### config.mk
export PLATFORM = asap7
export DESIGN_NAME = ifns_encoder_seq_20_flat
export DESIGN_NICKNAME = d
export VERILOG_FILES = /design/src/rtl/ifns_encoder_seq_20_if.sv /design/src/rtl/ifns_encoder_seq_20.sv /design/src/flat_wrapper.sv
export SDC_FILE = /design/constraint.sdc
export NUM_CORES = 1
export LEC_CHECK = 0
export ABC_AREA = 1
export BUFFER_PORTS_ARGS = -buffer_cell BUFx4_ASAP7_75t_R
export CAP_MARGIN = 20
export CORE_ASPECT_RATIO = 0.8
export CORE_MARGIN = 1
export CORE_UTILIZATION = 45
export CORNER = WC
export DETAILED_ROUTE_END_ITERATION = 16
export SLEW_MARGIN = 30
export SYNTH_ARGS = -nofsm -noshare
export SYNTH_HDL_FRONTEND = slang
export SYNTH_SLANG_ARGS = --single-unit
export TNS_END_PERCENT = 20
### constraint.sdc
# times in ps, capacitances in fF
create_clock -name clock -period 1220 [get_ports clock]
set_input_delay 244 -clock clock [delete_from_list [all_inputs] [get_ports clock]]
set_output_delay 244 -clock clock [all_outputs]
set_load 0.5 [all_outputs]
### src/rtl/ifns_encoder_seq_20_if.sv
// ----------------------------------------------------------------------------
// ifns_encoder_seq_20_if
// Handshake bundle between a data producer, the sequential IFNS encoder and
// the coded-bus consumer.
//   datain      14   data word to encode
//   din_valid    1   datain is valid
//   din_ready    1   encoder can accept datain this cycle
//   codeout  [20:1]  registered Fibonacci-numeral codeword (coded bus)
//   dout_valid   1   codeout holds a new codeword
//   dout_ready   1   consumer takes the codeword
//   enc_err      1   sticky internal-fault flag
// Modports: slave = encoder side, master = producer/consumer side.
// ----------------------------------------------------------------------------
interface ifns_encoder_seq_20_if;
   logic [13:0] datain;
   logic        din_valid;
   logic        din_ready;
   logic [20:1] codeout;
   logic        dout_valid;
   logic        dout_ready;
   logic        enc_err;

   modport slave (
      input  datain, din_valid, dout_ready,
      output din_ready, codeout, dout_valid, enc_err
   );

   modport master (
      output datain, din_valid, dout_ready,
      input  din_ready, codeout, dout_valid, enc_err
   );
endinterface

### src/rtl/ifns_encoder_seq_20.sv
// ----------------------------------------------------------------------------
// ifns_encoder_seq_20
// Sequential IFNS encoder: converts a 14-bit data word into a 20-wire
// Fibonacci-numeral (Zeckendorf) codeword, one bit per cycle, MSB first, by
// greedy weight subtraction. Feeds the 20-wire IFNS decoder stage.
// Ports:
//   clock   in   single clock, rising edge
//   rst     in   synchronous active-high reset
//   bus     slave modport of ifns_encoder_seq_20_if (valid/ready in and out,
//           registered codeout, sticky enc_err)
// Latency: word accepted at edge E0 appears on codeout/dout_valid at E20.
// ----------------------------------------------------------------------------
module ifns_encoder_seq_20 #(
   parameter int DATA_W = 14,
   parameter int CODE_W = 20
) (
   input  logic                  clock,
   input  logic                  rst,
   ifns_encoder_seq_20_if.slave  bus
);

   typedef enum logic [1:0] {
      IDLE = 2'd0,
      CONV = 2'd1,
      HOLD = 2'd2
   } state_t;

   // Fibonacci weight of codeword bit k (k = 1..20); 0 outside that range.
   function automatic logic [DATA_W:0] fib_weight(input logic [4:0] k);
      logic [DATA_W:0] w;
      case (k)
         5'd20:   w = 15'd10946;
         5'd19:   w = 15'd6765;
         5'd18:   w = 15'd4181;
         5'd17:   w = 15'd2584;
         5'd16:   w = 15'd1597;
         5'd15:   w = 15'd987;
         5'd14:   w = 15'd610;
         5'd13:   w = 15'd377;
         5'd12:   w = 15'd233;
         5'd11:   w = 15'd144;
         5'd10:   w = 15'd89;
         5'd9:    w = 15'd55;
         5'd8:    w = 15'd34;
         5'd7:    w = 15'd21;
         5'd6:    w = 15'd13;
         5'd5:    w = 15'd8;
         5'd4:    w = 15'd5;
         5'd3:    w = 15'd3;
         5'd2:    w = 15'd2;
         5'd1:    w = 15'd1;
         default: w = 15'd0;
      endcase
      return w;
   endfunction

   state_t            state_q, state_d;
   logic [DATA_W:0]   rem_q, rem_d;
   logic [4:0]        k_q, k_d;
   logic [CODE_W:1]   work_q, work_d;
   logic [CODE_W:1]   codeout_q, codeout_d;
   logic              dout_valid_q, dout_valid_d;
   logic              enc_err_q, enc_err_d;

   logic [DATA_W:0]   weight_s;
   logic              take_s;
   logic [DATA_W:0]   rem_sub_s;
   logic [CODE_W:1]   bit_mask_s;
   logic [CODE_W:1]   work_res_s;
   logic              din_ready_s;

   // Ready is combinational so a held word can be swapped for a new one on
   // the same edge the consumer takes it.
   assign din_ready_s = (state_q == IDLE) | ((state_q == HOLD) & bus.dout_ready);

   // One greedy step on bit k: take the weight if the remainder covers it.
   always_comb begin
      weight_s   = fib_weight(k_q);
      take_s     = (rem_q >= weight_s);
      bit_mask_s = {{(CODE_W-1){1'b0}}, 1'b1} << (k_q - 5'd1);
      if (take_s) begin
         rem_sub_s  = rem_q - weight_s;
         work_res_s = work_q | bit_mask_s;
      end else begin
         rem_sub_s  = rem_q;
         work_res_s = work_q;
      end
   end

   // Next-state and register-update logic of the IDLE/CONV/HOLD controller.
   always_comb begin
      state_d      = state_q;
      rem_d        = rem_q;
      k_d          = k_q;
      work_d       = work_q;
      codeout_d    = codeout_q;
      dout_valid_d = dout_valid_q;
      enc_err_d    = enc_err_q;
      case (state_q)
         IDLE: begin
            if (bus.din_valid) begin
               rem_d   = {1'b0, bus.datain};
               k_d     = 5'd20;
               work_d  = {CODE_W{1'b0}};
               state_d = CONV;
            end else begin
               state_d = IDLE;
            end
         end
         CONV: begin
            rem_d  = rem_sub_s;
            work_d = work_res_s;
            k_d    = k_q - 5'd1;
            if (k_q == 5'd1) begin
               // Only the finished word ever reaches the coded bus.
               codeout_d    = work_res_s;
               dout_valid_d = 1'b1;
               state_d      = HOLD;
               if (rem_sub_s != {(DATA_W+1){1'b0}}) begin
                  enc_err_d = 1'b1;
               end else begin
                  enc_err_d = enc_err_q;
               end
            end else begin
               state_d = CONV;
            end
         end
         HOLD: begin
            if (bus.dout_ready) begin
               dout_valid_d = 1'b0;
               if (bus.din_valid) begin
                  rem_d   = {1'b0, bus.datain};
                  k_d     = 5'd20;
                  work_d  = {CODE_W{1'b0}};
                  state_d = CONV;
               end else begin
                  state_d = IDLE;
               end
            end else begin
               state_d = HOLD;
            end
         end
         default: begin
            state_d = IDLE;
         end
      endcase
   end

   // State and datapath registers with synchronous reset.
   always_ff @(posedge clock) begin
      if (rst) begin
         state_q      <= IDLE;
         rem_q        <= {(DATA_W+1){1'b0}};
         k_q          <= 5'd0;
         work_q       <= {CODE_W{1'b0}};
         codeout_q    <= {CODE_W{1'b0}};
         dout_valid_q <= 1'b0;
         enc_err_q    <= 1'b0;
      end else begin
         state_q      <= state_d;
         rem_q        <= rem_d;
         k_q          <= k_d;
         work_q       <= work_d;
         codeout_q    <= codeout_d;
         dout_valid_q <= dout_valid_d;
         enc_err_q    <= enc_err_d;
      end
   end

   assign bus.din_ready  = din_ready_s;
   assign bus.codeout    = codeout_q;
   assign bus.dout_valid = dout_valid_q;
   assign bus.enc_err    = enc_err_q;

endmodule

### src/flat_wrapper.sv
// flat-port wrapper written by rule: the top's interface ports become plain ports
module ifns_encoder_seq_20_flat 
#(
   parameter int DATA_W = 14,
   parameter int CODE_W = 20
)
  (clock, rst, bus_datain, bus_din_valid, bus_dout_ready, bus_din_ready, bus_codeout, bus_dout_valid, bus_enc_err);
  ifns_encoder_seq_20_if bus_i ();
  input  logic clock;
  input  logic rst;
  input wire logic [$bits(bus_i.datain)-1:0] bus_datain;
  input wire logic [$bits(bus_i.din_valid)-1:0] bus_din_valid;
  input wire logic [$bits(bus_i.dout_ready)-1:0] bus_dout_ready;
  output wire logic [$bits(bus_i.din_ready)-1:0] bus_din_ready;
  output wire logic [$bits(bus_i.codeout)-1:0] bus_codeout;
  output wire logic [$bits(bus_i.dout_valid)-1:0] bus_dout_valid;
  output wire logic [$bits(bus_i.enc_err)-1:0] bus_enc_err;
  assign bus_i.datain = bus_datain;
  assign bus_i.din_valid = bus_din_valid;
  assign bus_i.dout_ready = bus_dout_ready;
  assign bus_din_ready = bus_i.din_ready;
  assign bus_codeout = bus_i.codeout;
  assign bus_dout_valid = bus_i.dout_valid;
  assign bus_enc_err = bus_i.enc_err;
  ifns_encoder_seq_20 #(.DATA_W(DATA_W), .CODE_W(CODE_W)) u_core (.clock(clock), .rst(rst), .bus(bus_i));
endmodule
# After elaboration in Yosys (flattened, before gate mapping)
# Memories as Yosys holds them, arrays and structs flattened. A register that Yosys moved wholly into a read port is not among the register bits.
# Cells that the tools add are included.
classes:
  n_addsub: 2
  mul: 0
  div: 0
  n_lt_le_gt_ge: 1
  eq_ne: 5
  n_shift: 1
  mux: 20
  n_bitwise: 3
  reduce_logical: 8
ops:
  columns: ["operator", "n"]
  rows:
  - ["two-way mux 20 bit", 3]
  - ["case mux 20 bit (3 select lines)", 1]
  - ["two-way mux 15 bit", 3]
  - ["case mux 15 bit (3 select lines)", 1]
  - ["two-way mux 5 bit", 4]
  - ["OR 20 bit", 1]
  - ["<< shifter 1 x 5 -> 20 bit (first input constant)", 1]
  - [">= comparator 15 bit", 1]
  - ["case mux 5 bit (3 select lines)", 1]
  - ["nonzero test 15 bit", 1]
  - ["subtractor 15 bit", 1]
  - ["case mux 2 bit (3 select lines)", 1]
  - ["AND reduction 3 bit", 2]
  - ["equality test 5 x 1 -> 1 bit (second input constant)", 1]
  - ["subtractor 5 x 1 -> 5 bit (second input constant)", 1]
  - ["two-way mux 2 bit", 2]
  - ["AND reduction 2 bit", 2]
  - ["two-way mux 1 bit", 3]
  - ["nonzero test 3 bit", 1]
  - ["equality test 2 x 1 -> 1 bit (second input constant)", 1]
  - ["equality test 2 bit (second input constant)", 1]
  - ["logical NOT 2 bit", 1]
  - ["!= test 2 x 1 -> 1 bit (second input constant)", 1]
  - ["!= test 2 bit (second input constant)", 1]
  - ["other kinds (4)", 4]
totals:
  ff_bits: 64
  latchBits: 0
  ram_bits: 0
  mem_bits_ro: 448
  in_bits: 18
  out_inout_bits: 23
  memories: 1
memory_table:
  columns: ["name", "depth", "width", "read_ports", "rd_ports_with_merged_regs", "wr", "line", "rtl"]
  rows:
  - ["(name not given)", 32, 14, 1, 1, 0, "ifns_encoder_seq_20.sv:31", "case (k)"]

# Depth between registers and ports, before layout
# Gate-level depths: netlist of the first run.
logic_depth:
  word_depth: 5
  mapped_depth: 15
  mapped_depth_nobuf: 14

# Worst setup path after synthesis of the first run
# OpenSTA, ideal clock, no wires.
synth_timing:
  path_kind: "input-to-reg"
  from: "in bus_dout_ready"
  to: "reg, netlist name u_core.weight_s[5]"
  setup_ps: 27.6
  arrival_ps: 619.6
  t_required_ps: 1192.4
  slack_ps: 572.8
  stages: 12
  cell_sequence: "OR2x6 NAND2x2 INVx1 OAI21x1 INVx4 AO21x1 BUFx3 NAND2x1 AND2x2 AND2x2 AO32x1 BUFx2"
synth_via:
  elab_chain_len: 4
synth_lines:
  columns: ["element", "line", "rtl"]
  rows:
  - ["start, declared", "flat_wrapper.sv:13", "input wire logic [$bits(bus_i.dout_ready)-1:0] bus_dout_ready;"]
  - ["!= test 2 bit (no source line)", null, null]
  - ["AND reduction 2 bit (no source line)", null, null]
  - ["two-way mux 5 bit (no source line) (2 in a row)", null, null]
# Every way passes these cells.
# A chain may end at the register's enable or synchronous reset.

# Worst setup path in the final report of the first run
layout_timing:
  from: "in bus_dout_ready"
  to: "reg, netlist name u_core.weight_s[1]"
layout_via:
  elab_chain_len: 4
layout_lines:
  columns: ["element"]
  rows:
  - ["!= test 2 bit (no source line)"]
  - ["AND reduction 2 bit (no source line)"]
  - ["two-way mux 5 bit (no source line) (2 in a row)"]
# Every way passes these cells.

==> results_dict.tcl, run 1 <==
set metrics [dict create \
    wl_per_cell_um 1.98 \
    dr.pass1.iters 4 \
    routed_wl_um 1530 \
    drtIter0Drc 93 \
    powerDensity_nw_per_um2 2690 \
    outcome "completed" \
    fin_crit_ps 752 \
    cp-end-kind "register" \
    cts_inserted_buffers 9 \
    placed_cells 756 \
    die_area_sq_um 227 \
    place_hpwl_um 1130 \
    clock_latency_ps 95 \
    cp.required_ps 1305 \
    ctsHoldBuffers 0 \
    core_area_sq_um 169 \
    slew_viol_final 0 \
    hp-class "register to register" \
    grt_pass1_vias 5035 \
    cts_setup_buffers 0 \
    num-fill-cells 933 \
    setup_tns_ps 0 \
    fmax_mhz 1330 \
    m4_length_um 114 \
    drc 0 \
    die_h_um 13.7 \
    ys_ff_latch 78 \
    ys.flop_type "DFFHQNx1" \
    synth-async-reset-ratio_pct 0 \
    syn_nets 688 \
    io_buffers 40 \
    p_int_mw 0.127 \
    p_total_mw 0.221 \
    fin_nets 700 \
    antenna_cells 0 \
    startpoint_type "primary input" \
    rsz0062_at_grt "false" \
    cts_root_buf "BUFx4" \
    fp-row-count 43 \
    critPathKind "primary input to register" \
    skew_ps 7.92 \
    synthesis.instances 669 \
    slew_headroom_pct 45.9 \
    switching_power_mw 0.0933 \
    via_count 5405 \
    finalNonFillerCells 772 \
    grt_max_degree 34 \
    placed_area_sq_um 80.4 \
    io_pins 41 \
    drive_gt1_share_pct 23.0 \
    drt-vias-per-instance 7.00 \
    power_frac_seq_pct 32.5 \
    wl_m3_um 684 \
    ys.warnings.count 1 \
    clk_path_buf_depth 2 \
    synth.distinct_cells 39 \
    cts_tree "built" \
    clock-sinks 78 \
    place.gp.congestion 0.602 \
    cts_resized 0 \
    wl_m2_um 691 \
    antenna_left 0 \
    ys_seq_area_share_pct 29.6 \
    finalSetupViolCount 0 \
    avgSynthCellArea_sq_um 0.115 \
    overflow 0 \
    dieWidth_um 16.6 \
    peakVddDrop_v 0.00106 \
    final_area_sq_um 82.1 \
    htreeDepth 3 \
    netlist_area_sq_um 76.9 \
    p_clk_share_pct 17.1 \
    area_growth_pct 6.73 \
    cp_max_fo 22 \
    grt_usage_pct 8.33 \
    leakage_nw 984 \
    cts.reportedPaths.clkPinSlew_ps 37 \
    finalCritPeriodShare_pct 61.6 \
    tightest_slew_ps 173 \
    p_comb_share_pct 50.3 \
    grt_first_pass_wirelength_um 2470 \
    cap_violations 0 \
    arrival_ps 837 \
    power.share.switching_pct 42.2 \
    start_util_pct 45.4 \
    final_hold_viol_count 0 \
]
[through the flow]
step	hold WS (ps)	utilization [%]	setup slack [ps]
5_1_grt	82.9	48.5	455
4_1_cts	78.6	48.5	478
3_3_place_gp	78.7	47.4	390
6_report	77.8	48.5	468
2_1_floorplan	76.3	-	573
3_5_place_dp	78.7	47.5	382
[layout make-up]
class	instances	area [sq um]	share of cell area, %
Clock buffer	12	1.31	1.60
Clock inverter	4	0.350	0.426
Inverter	107	4.84	5.90
Multi-Input combinational cell	436	45.5	55.4
Sequential cell	78	22.7	27.7
Tap cell	86	2.51	3.06
Timing Repair Buffer	49	4.83	5.88
[routing by layer]
metal	part of all wire [%]	track usage (%)
M2	45	21.6
M3	45	15.0
M4	7.5	2.37
M5	2.3	1.79
M6	0	0
M7	0	0
[registers in the layout, summed over array words and instances (netlist names)]
register	count
u_core.bus.codeout	20
u_core.work_q	20
u_core.rem_q	15
u_core.weight_s	14
u_core.k_q	5
u_core.state_q	2
u_core.bus.dout_valid	1
u_core.bus.enc_err	1
[final timing paths]
check	start	end	slack [ps]	cells after the start
worst max-delay path	bus_dout_ready	u_core.weight_s[1]$_DFF_P_	468	11
worst max register to register	u_core.state_q[0]$_SDFF_PP0_	u_core.weight_s[0]$_DFF_P_	513	10
worst min-delay path	u_core.bus.enc_err$_SDFFE_PP0P_	u_core.bus.enc_err$_SDFFE_PP0P_	78	1
worst min register to register	u_core.bus.enc_err$_SDFFE_PP0P_	u_core.bus.enc_err$_SDFFE_PP0P_	78	1
[power groups by stage]
| stage | Combinational, mW | Clock (mW) | Sequential [mW] |
|---|---|---|---|
| 2_1_floorplan | 0.102 | 0 | 0.0733 |
| 3_3_place_gp | 0.110 | 0 | 0.0744 |
| 3_5_place_dp | 0.111 | 0 | 0.0744 |
| 4_1_cts | 0.112 | 0.0388 | 0.0719 |
| 5_1_grt | 0.118 | 0.0406 | 0.0723 |
| 6_report | 0.111 | 0.0379 | 0.0719 |
[critical path, stage by stage]
cell and delay, ps:
BUFx4 36, OR2x6 43, NAND2x2 18, INVx1 15, OAI21x1 26, BUFx2 111
AOI221x1 112, INVx1 58, NOR2x1 58, AND2x4 49, OR4x1 57
[cell usage after synthesis, drive strengths merged (5+ instances only)]
cell    instances  area [sq um]
XNOR2           7          1.12
INV           107          4.83
DFFHQN         78          22.7
AND2           17          1.55
XOR2           18          2.89
OR3             6         0.525
AND3           23          2.01
BUF            48          3.83
OAI21          32          3.73
NOR2           55          4.87
OA21           20          2.04
OR5             5         0.583
AO21           66          5.77
AOI211         10          1.75
NAND2          90          7.99
AOI21          52          6.07
OA211          16          1.87
[cell families (layout without fill, tap and decap cells)]
group | Yosys count | in the layout | synth area share [%]
flip-flops | 78 | 78 | 29.6
AO/OA/AOI/OAI | 205 | 205 | 29.2
adder cells (fa/ha/maj) | 1 | 1 | 0.265
XOR/XNOR | 25 | 25 | 5.21
AND/OR/NAND/NOR | 205 | 205 | 24.4
buffers and inverters | 155 | 172 | 11.3
[layout by cell type (no fill, tap or decap), drive strengths merged]
master    n
DFFHQN   78
AOI21    52
INV     111
XOR2     18
OR5       5
OR3       6
FA        1
AO21     66
OAI22     2
AO32      4
AND2     17
NAND3     2
NOR2     55
AO221     1
OA211    16
BUF      61
AND4      2
NAND2    90
AOI22     1
OAI21    32
OA21     20
AND3     23
OR2       3
OR4       1
AOI211   10
AOI221    1
XNOR2     7
NOR3      1
Power figures use the tool's default switching activity.
==> inputs of run 2 (changes only) <==
- clock period: 1220 -> 760 ps (I/O delays scaled with it)
==> run 2 against run 1 <==
  * Register-to-register slack got worse by 390 ps
  * Via count is 0.57% higher
  * Clock power rose by 110%
  * Global-route usage hardly changed
  * Largest cell class unchanged
  * Clock skew is 1.3 ps lower
  * Flip-flop and latch count did not move
  * Hold slack improved by 7.0 ps
  * Critical path type is now register to register
  * Wire length increased by 0.13%
==> results_dict.tcl, run 2 (synthesis gave the netlist of run 1 again) <==
set metrics [dict create \
    outcome "completed" \
    mostFrequentLayoutCells "INVx1 (98), NAND2x1 (88), DFFHQNx1 (78)" \
    hp-start "u_core.bus.enc_err$_SDFFE_PP0P_" \
    cts.reportedPaths.clkPinSlew_ps 39 \
    fin_nets 700 \
    slew_viol_final 0 \
    cp_slowest_stage_delay_ps 99 \
    rrSetupSlack_ps 124 \
    dr.pass1.iters 4 \
    skew_ps 6.62 \
    path_common_cell "NAND2x1" \
    core_area_sq_um 169 \
    cts_tree "built" \
    drive_gt1_share_pct 23.2 \
    via_count 5436 \
    register_area_sq_um 22.7 \
    fin_crit_ps 636 \
    cts_resized 0 \
    final_hold_viol_count 0 \
    drtIter0Drc 102 \
    placed_area_sq_um 80.4 \
    slew_headroom_pct 45.3 \
    die_area_sq_um 227 \
    cts_root_buf "BUFx4" \
    final_common_cell "INVx1" \
    drc 0 \
    final_area_sq_um 82.7 \
    cts_inserted_buffers 9 \
    clock_latency_ps 95 \
    setup_tns_ps 0 \
    multi_input_area_sq_um 45.5 \
    startpoint_type "register" \
    r2r_start "u_core.rem_q[0]$_SDFFE_PP0P_" \
    cp-end-kind "register" \
    cap_violations 0 \
    cp.required_ps 830 \
    clk_path_buf_depth 2 \
    dieWidth_um 16.6 \
    drt-vias-per-instance 7.04 \
    fp-row-count 43 \
    antenna_left 0 \
    leakage_nw 999 \
    hold_ws_ps 84.7 \
    overflow 0 \
    arrival_ps 707 \
    reg2reg_to "u_core.bus.enc_err$_SDFFE_PP0P_" \
    grt_first_pass_wirelength_um 2480 \
    start_util_pct 45.4 \
    num-fill-cells 909 \
    wl_per_cell_um 1.98 \
    place_hpwl_um 1150 \
    tightest_slew_ps 175 \
    place.gp.congestion 0.577 \
    grt_max_degree 34 \
    critPathKind "register to register" \
    fmax_mhz 1570 \
    grt_pass1_vias 4996 \
    io_buffers 40 \
    cp_max_fo 17 \
    cts_setup_buffers 0 \
    hold_end "u_core.bus.enc_err$_SDFFE_PP0P_" \
    powerDensity_nw_per_um2 4520 \
    io_pins 41 \
    area_growth_pct 7.58 \
    hold_path_depth 1 \
    grt_usage_pct 8.34 \
    antenna_cells 0 \
    clock-sinks 78 \
    routed_wl_um 1530 \
    die_h_um 13.7 \
    rsz0062_at_grt "false" \
    finalCritPeriodShare_pct 83.7 \
    r2r_cells 14 \
    ctsHoldBuffers 0 \
    hp-class "register to register" \
    cp_slowest_cell "DFFHQNx1" \
    path_cells "INVx1 -> NOR2x1 -> FAx1 -> NAND3x1 -> AOI21x1 -> AOI211x1 -> BUFx3 -> NAND2x1 -> OAI21x1 -> NAND2x1 -> NOR2x1 -> NAND2x1 -> OAI21x1 -> AOI21x1" \
    htreeDepth 3 \
    finalSetupViolCount 0 \
    peakVddDrop_v 0.00220 \
]
## run 2: cell count changes in the layout (fill, tap and decap cells not counted)
cell	delta
BUFx24	+2
BUFx3	+1
BUFx6f	-1
INVx3	-1
INVx5	-1
INVx1	-1
INVx2	+1
## run 2: critical path, delay by kind of cell (launching register included)
kind | cells | cell delay, ps
buffers and inverters | 2 | 110
AOI/OAI and AO/OA | 5 | 137
and+or+nand+nor | 6 | 187
adders and majority gates | 1 | 76
DFF | 1 | 99
## run 2: worst max path at each step
stage	from	endpoint	slack [ps]	cells past startpoint
finish	u_core.rem_q[0]$_SDFFE_PP0P_	u_core.bus.enc_err$_SDFFE_PP0P_	124	14
global route	u_core.rem_q[0]$_SDFFE_PP0P_	u_core.bus.enc_err$_SDFFE_PP0P_	85	14
CTS	u_core.rem_q[0]$_SDFFE_PP0P_	u_core.bus.enc_err$_SDFFE_PP0P_	123	14
detailed placement	u_core.rem_q[0]$_SDFFE_PP0P_	u_core.bus.enc_err$_SDFFE_PP0P_	129	14
global placement	bus_dout_ready	u_core.weight_s[2]$_DFF_P_	128	11
floorplan	u_core.rem_q[0]$_SDFFE_PP0P_	u_core.bus.enc_err$_SDFFE_PP0P_	179	15
## run 2: area by class of cell
| type | instances | area share, % |
|---|---|---|
| well taps | 86 | 3.03 |
| inverters | 107 | 5.87 |
| repair buffers | 49 | 5.76 |
| clock inverters | 2 | 0.211 |
| flip-flops and latches | 78 | 27.5 |
| multi-input cells | 436 | 55.0 |
| clock buffers | 14 | 2.64 |
## run 2: metrics by stage
stage          total power, mW  setup slack (ps)  utilization (%)  instances
3_5_place_dp             0.297               129             47.5        756
5_1_grt                  0.389              85.2             48.9        772
2_1_floorplan            0.281               179                -        669
3_3_place_gp             0.296               128             47.5        756
6_report                 0.374               124             48.9        772
4_1_cts                  0.375               123             48.9        772
## run 2: where the power goes
| group | internal [mW] | switching (mW) | leakage (nW) |
|---|---|---|---|
| Clock | 0.0455 | 0.0353 | 44.6 |
| Sequential | 0.106 | 0.00888 | 205 |
| Combinational | 0.0715 | 0.106 | 749 |
## run 2: metal layers
| metal | vias up | track usage, % | wire [um] |
|---|---|---|---|
| M7 | - | 0 | 0 |
| M6 | 0 | 0 | 0 |
| M5 | 0 | 1.70 | 29 |
| M4 | 32 | 2.16 | 115 |
| M3 | 262 | 14.5 | 656 |
| M2 | 2967 | 22.6 | 726 |
| M1 | 2175 | - | - |
==> inputs of run 3 (changes only) <==
- ABC_AREA: 1 -> 0
- PLACE_DENSITY: default -> 0.67
- clock period: 760 -> 540 ps (I/O delays scaled with it)
==> run 3 against run 2 <==
  * The flow now finishes with violations (negative setup slack)
  * Total power increased by 36%
  * Synthesized cell count decreased by 13%
  * Final cell count increased by 0.78%
  * Combinational power increased by 53%
  * Largest power group unchanged
  * Sequential share of layout area decreased by 0.62 points
  * Critical endpoint unchanged
  * Largest cell class unchanged
  * Maximum frequency decreased by 7.1%
  * Critical path depth unchanged
  * Register-to-register slack got worse by 270 ps
==> results_dict.tcl, run 3 <==
set metrics [dict create \
    finalSetupViolCount 49 \
    ctsHoldBuffers 0 \
    wl_per_cell_um 2.03 \
    synthesis.instances 584 \
    grt_max_degree 32 \
    cp.required_ps 633 \
    critPathKind "register to register" \
    io_pins 41 \
    wl_m3_um 714 \
    fin_nets 712 \
    avgSynthCellArea_sq_um 0.123 \
    slew_viol_final 0 \
    hp-class "primary input to register" \
    netlist_area_sq_um 72.0 \
    cts_root_buf "BUFx4" \
    drt-vias-per-instance 7.25 \
    fp-row-count 41 \
    io_buffers 40 \
    dieWidth_um 16.1 \
    synth_comb_area_leader "compound AO/OA/AOI/OAI gates" \
    power_frac_seq_pct 31.3 \
    p_comb_share_pct 53.8 \
    switching_power_mw 0.169 \
    startpoint_type "register" \
    die_h_um 13.3 \
    cts_inserted_buffers 9 \
    m4_length_um 164 \
    synth.distinct_cells 38 \
    place_hpwl_um 1200 \
    overflow 0 \
    drive_gt1_share_pct 47.6 \
    wl_m2_um 669 \
    htreeDepth 3 \
    cp_max_fo 3 \
    rsz0062_at_grt "true" \
    antenna_cells 0 \
    p_clk_share_pct 14.9 \
    drc 0 \
    dr.pass1.iters 3 \
    slew_headroom_pct 39.9 \
    grt_pass1_vias 5193 \
    synth_xor_area_share_pct 6.80 \
    cts.reportedPaths.clkPinSlew_ps 34 \
    routed_wl_um 1580 \
    ys_ff_latch 78 \
    synth-compound-area-share_pct 32.6 \
    final_area_sq_um 84.6 \
    grt_first_pass_wirelength_um 2520 \
    violations "negative setup slack" \
    final_util_pct 54.2 \
    clk_path_buf_depth 2 \
    yosys.area.top_type "DFFHQNx1" \
    outcome "finished, violations left" \
    mostFrequentLayoutCells "BUFx2 (95), DFFHQNx1 (78), INVx1 (67)" \
    start_util_pct 46.1 \
    ys.flop_type "DFFHQNx1" \
    cap_violations 0 \
    leakage_nw 1080 \
    cp-end-kind "register" \
    clock-sinks 78 \
    grt_usage_pct 9.13 \
    powerDensity_nw_per_um2 6010 \
    ys.warnings.count 1 \
    synth.top_cells.by_count "DFFHQNx1 (78), INVx1 (70), AO21x1 (64), BUFx2 (50), AND2x2 (46)" \
    antenna_left 0 \
    worst_slack_ps -145 \
    final_common_cell "BUFx2" \
    place.gp.congestion 0.586 \
    ys_top_cells_by_area "DFFHQNx1 (32%), AO21x1 (7.8%), AND2x2 (5.6%)" \
    clock_latency_ps 94 \
    area_growth_pct 17.6 \
    synth-async-reset-ratio_pct 0 \
    final_hold_viol_count 0 \
    power.share.switching_pct 33.1 \
    skew_ps 7.97 \
    die_area_sq_um 215 \
    tightest_slew_ps 192 \
    placed_area_sq_um 82.4 \
    yosysMostFrequentCell "DFFHQNx1" \
    netlist.area_leader.share_pct 31.6 \
    via_count 5638 \
    arrival_ps 778 \
    p_int_mw 0.339 \
    fin_crit_ps 685 \
    synthSimpleGateAreaFrac_pct 18.1 \
    finalCritPeriodShare_pct 127 \
    syn_nets 603 \
    core_area_sq_um 156 \
    ys_seq_area_share_pct 31.6 \
    cts_tree "built" \
    drtIter0Drc 134 \
    fmax_mhz 1460 \
    peakVddDrop_v 0.00206 \
    synthAdderAreaFrac_pct 1.01 \
]
-- run 3: final timing paths --
| check | from | endpoint | slack, ps | cells after the start |
|---|---|---|---|---|
| worst max-delay path | u_core.weight_s[0]$_DFF_P_ | u_core.bus.enc_err$_SDFFE_PP0P_ | -145 | 14 |
| worst min-delay path | rst | u_core.state_q[1]$_SDFF_PP0_ | 63 | 2 |
| worst max register to register | u_core.weight_s[0]$_DFF_P_ | u_core.bus.enc_err$_SDFFE_PP0P_ | -145 | 14 |
| worst min register to register | u_core.work_q[14]$_SDFFE_PP0P_ | u_core.bus.codeout[14]$_SDFFE_PP0P_ | 79 | 1 |
-- run 3: worst max-delay path, cell delays in order (launching register included) --
cell and delay, ps:
DFFHQNx1 87, INVx1 29, NAND2x1 24, INVx2 18
FAx1 31, MAJx2 51, OA211x2 51, OA211x2 53
BUFx3 34, OA21x2 38, OA211x2 50, XNOR2x2 44
OR5x1 61, OR5x1 74, OA21x2 39
-- run 3: stage by stage --
step | setup TNS, ps | std cells | hold WS, ps | worst slack (ps) | power, mW
floorplan | -4053 | 584 | 79.7 | -171 | 0.362
global placement | -4683 | 756 | 82.5 | -142 | 0.426
detailed placement | -5457 | 756 | 82.7 | -159 | 0.428
CTS | -5536 | 776 | 59.7 | -155 | 0.508
global route | -5648 | 778 | 56.5 | -159 | 0.527
finish | -4775 | 778 | 62.9 | -145 | 0.509
-- run 3: cell type report --
cell class	instances	area [sq um]
Clock buffer	13	1.30
Clock inverter	1	0.0729
Fill cell	820	71.4
Inverter	71	3.16
Multi-Input combinational cell	382	42.2
Sequential cell	78	22.7
Tap cell	82	2.39
Timing Repair Buffer	151	12.7
-- run 3: cell families after synthesis --
group                      count (synthesis)
adders and majority gates                  5
AOI/OAI and AO/OA                        203
xor gates and xnor gates                  30
DFF                                       78
buffers and inverters                    124
and+or+nand+nor                          144
-- run 3: power by group through the flow --
stage / Clock, mW / Sequential, mW / Combinational, mW
CTS: 0.0773 / 0.159 / 0.272
global placement: 0 / 0.164 / 0.262
finish: 0.0759 / 0.159 / 0.273
floorplan: 0 / 0.165 / 0.197
detailed placement: 0 / 0.164 / 0.263
global route: 0.0815 / 0.160 / 0.286
-- run 3: timing repair --
action                                  4_1_cts  5_1_grt
pin swaps                                    23       14
endpoints found under the setup margin       49       53
setup buffers                                 6        2
gates resized for setup                      10        3
-- run 3: metal layers --
layer / track usage, % / vias to the layer above / share of wire (%)
M7: 0 / - / 0
M6: 0 / 0 / 0
M5: 2.29 / 0 / 2.2
M4: 2.55 / 34 / 10
M3: 16.9 / 362 / 45
M2: 22.9 / 3029 / 42
M1: - / 2213 / -
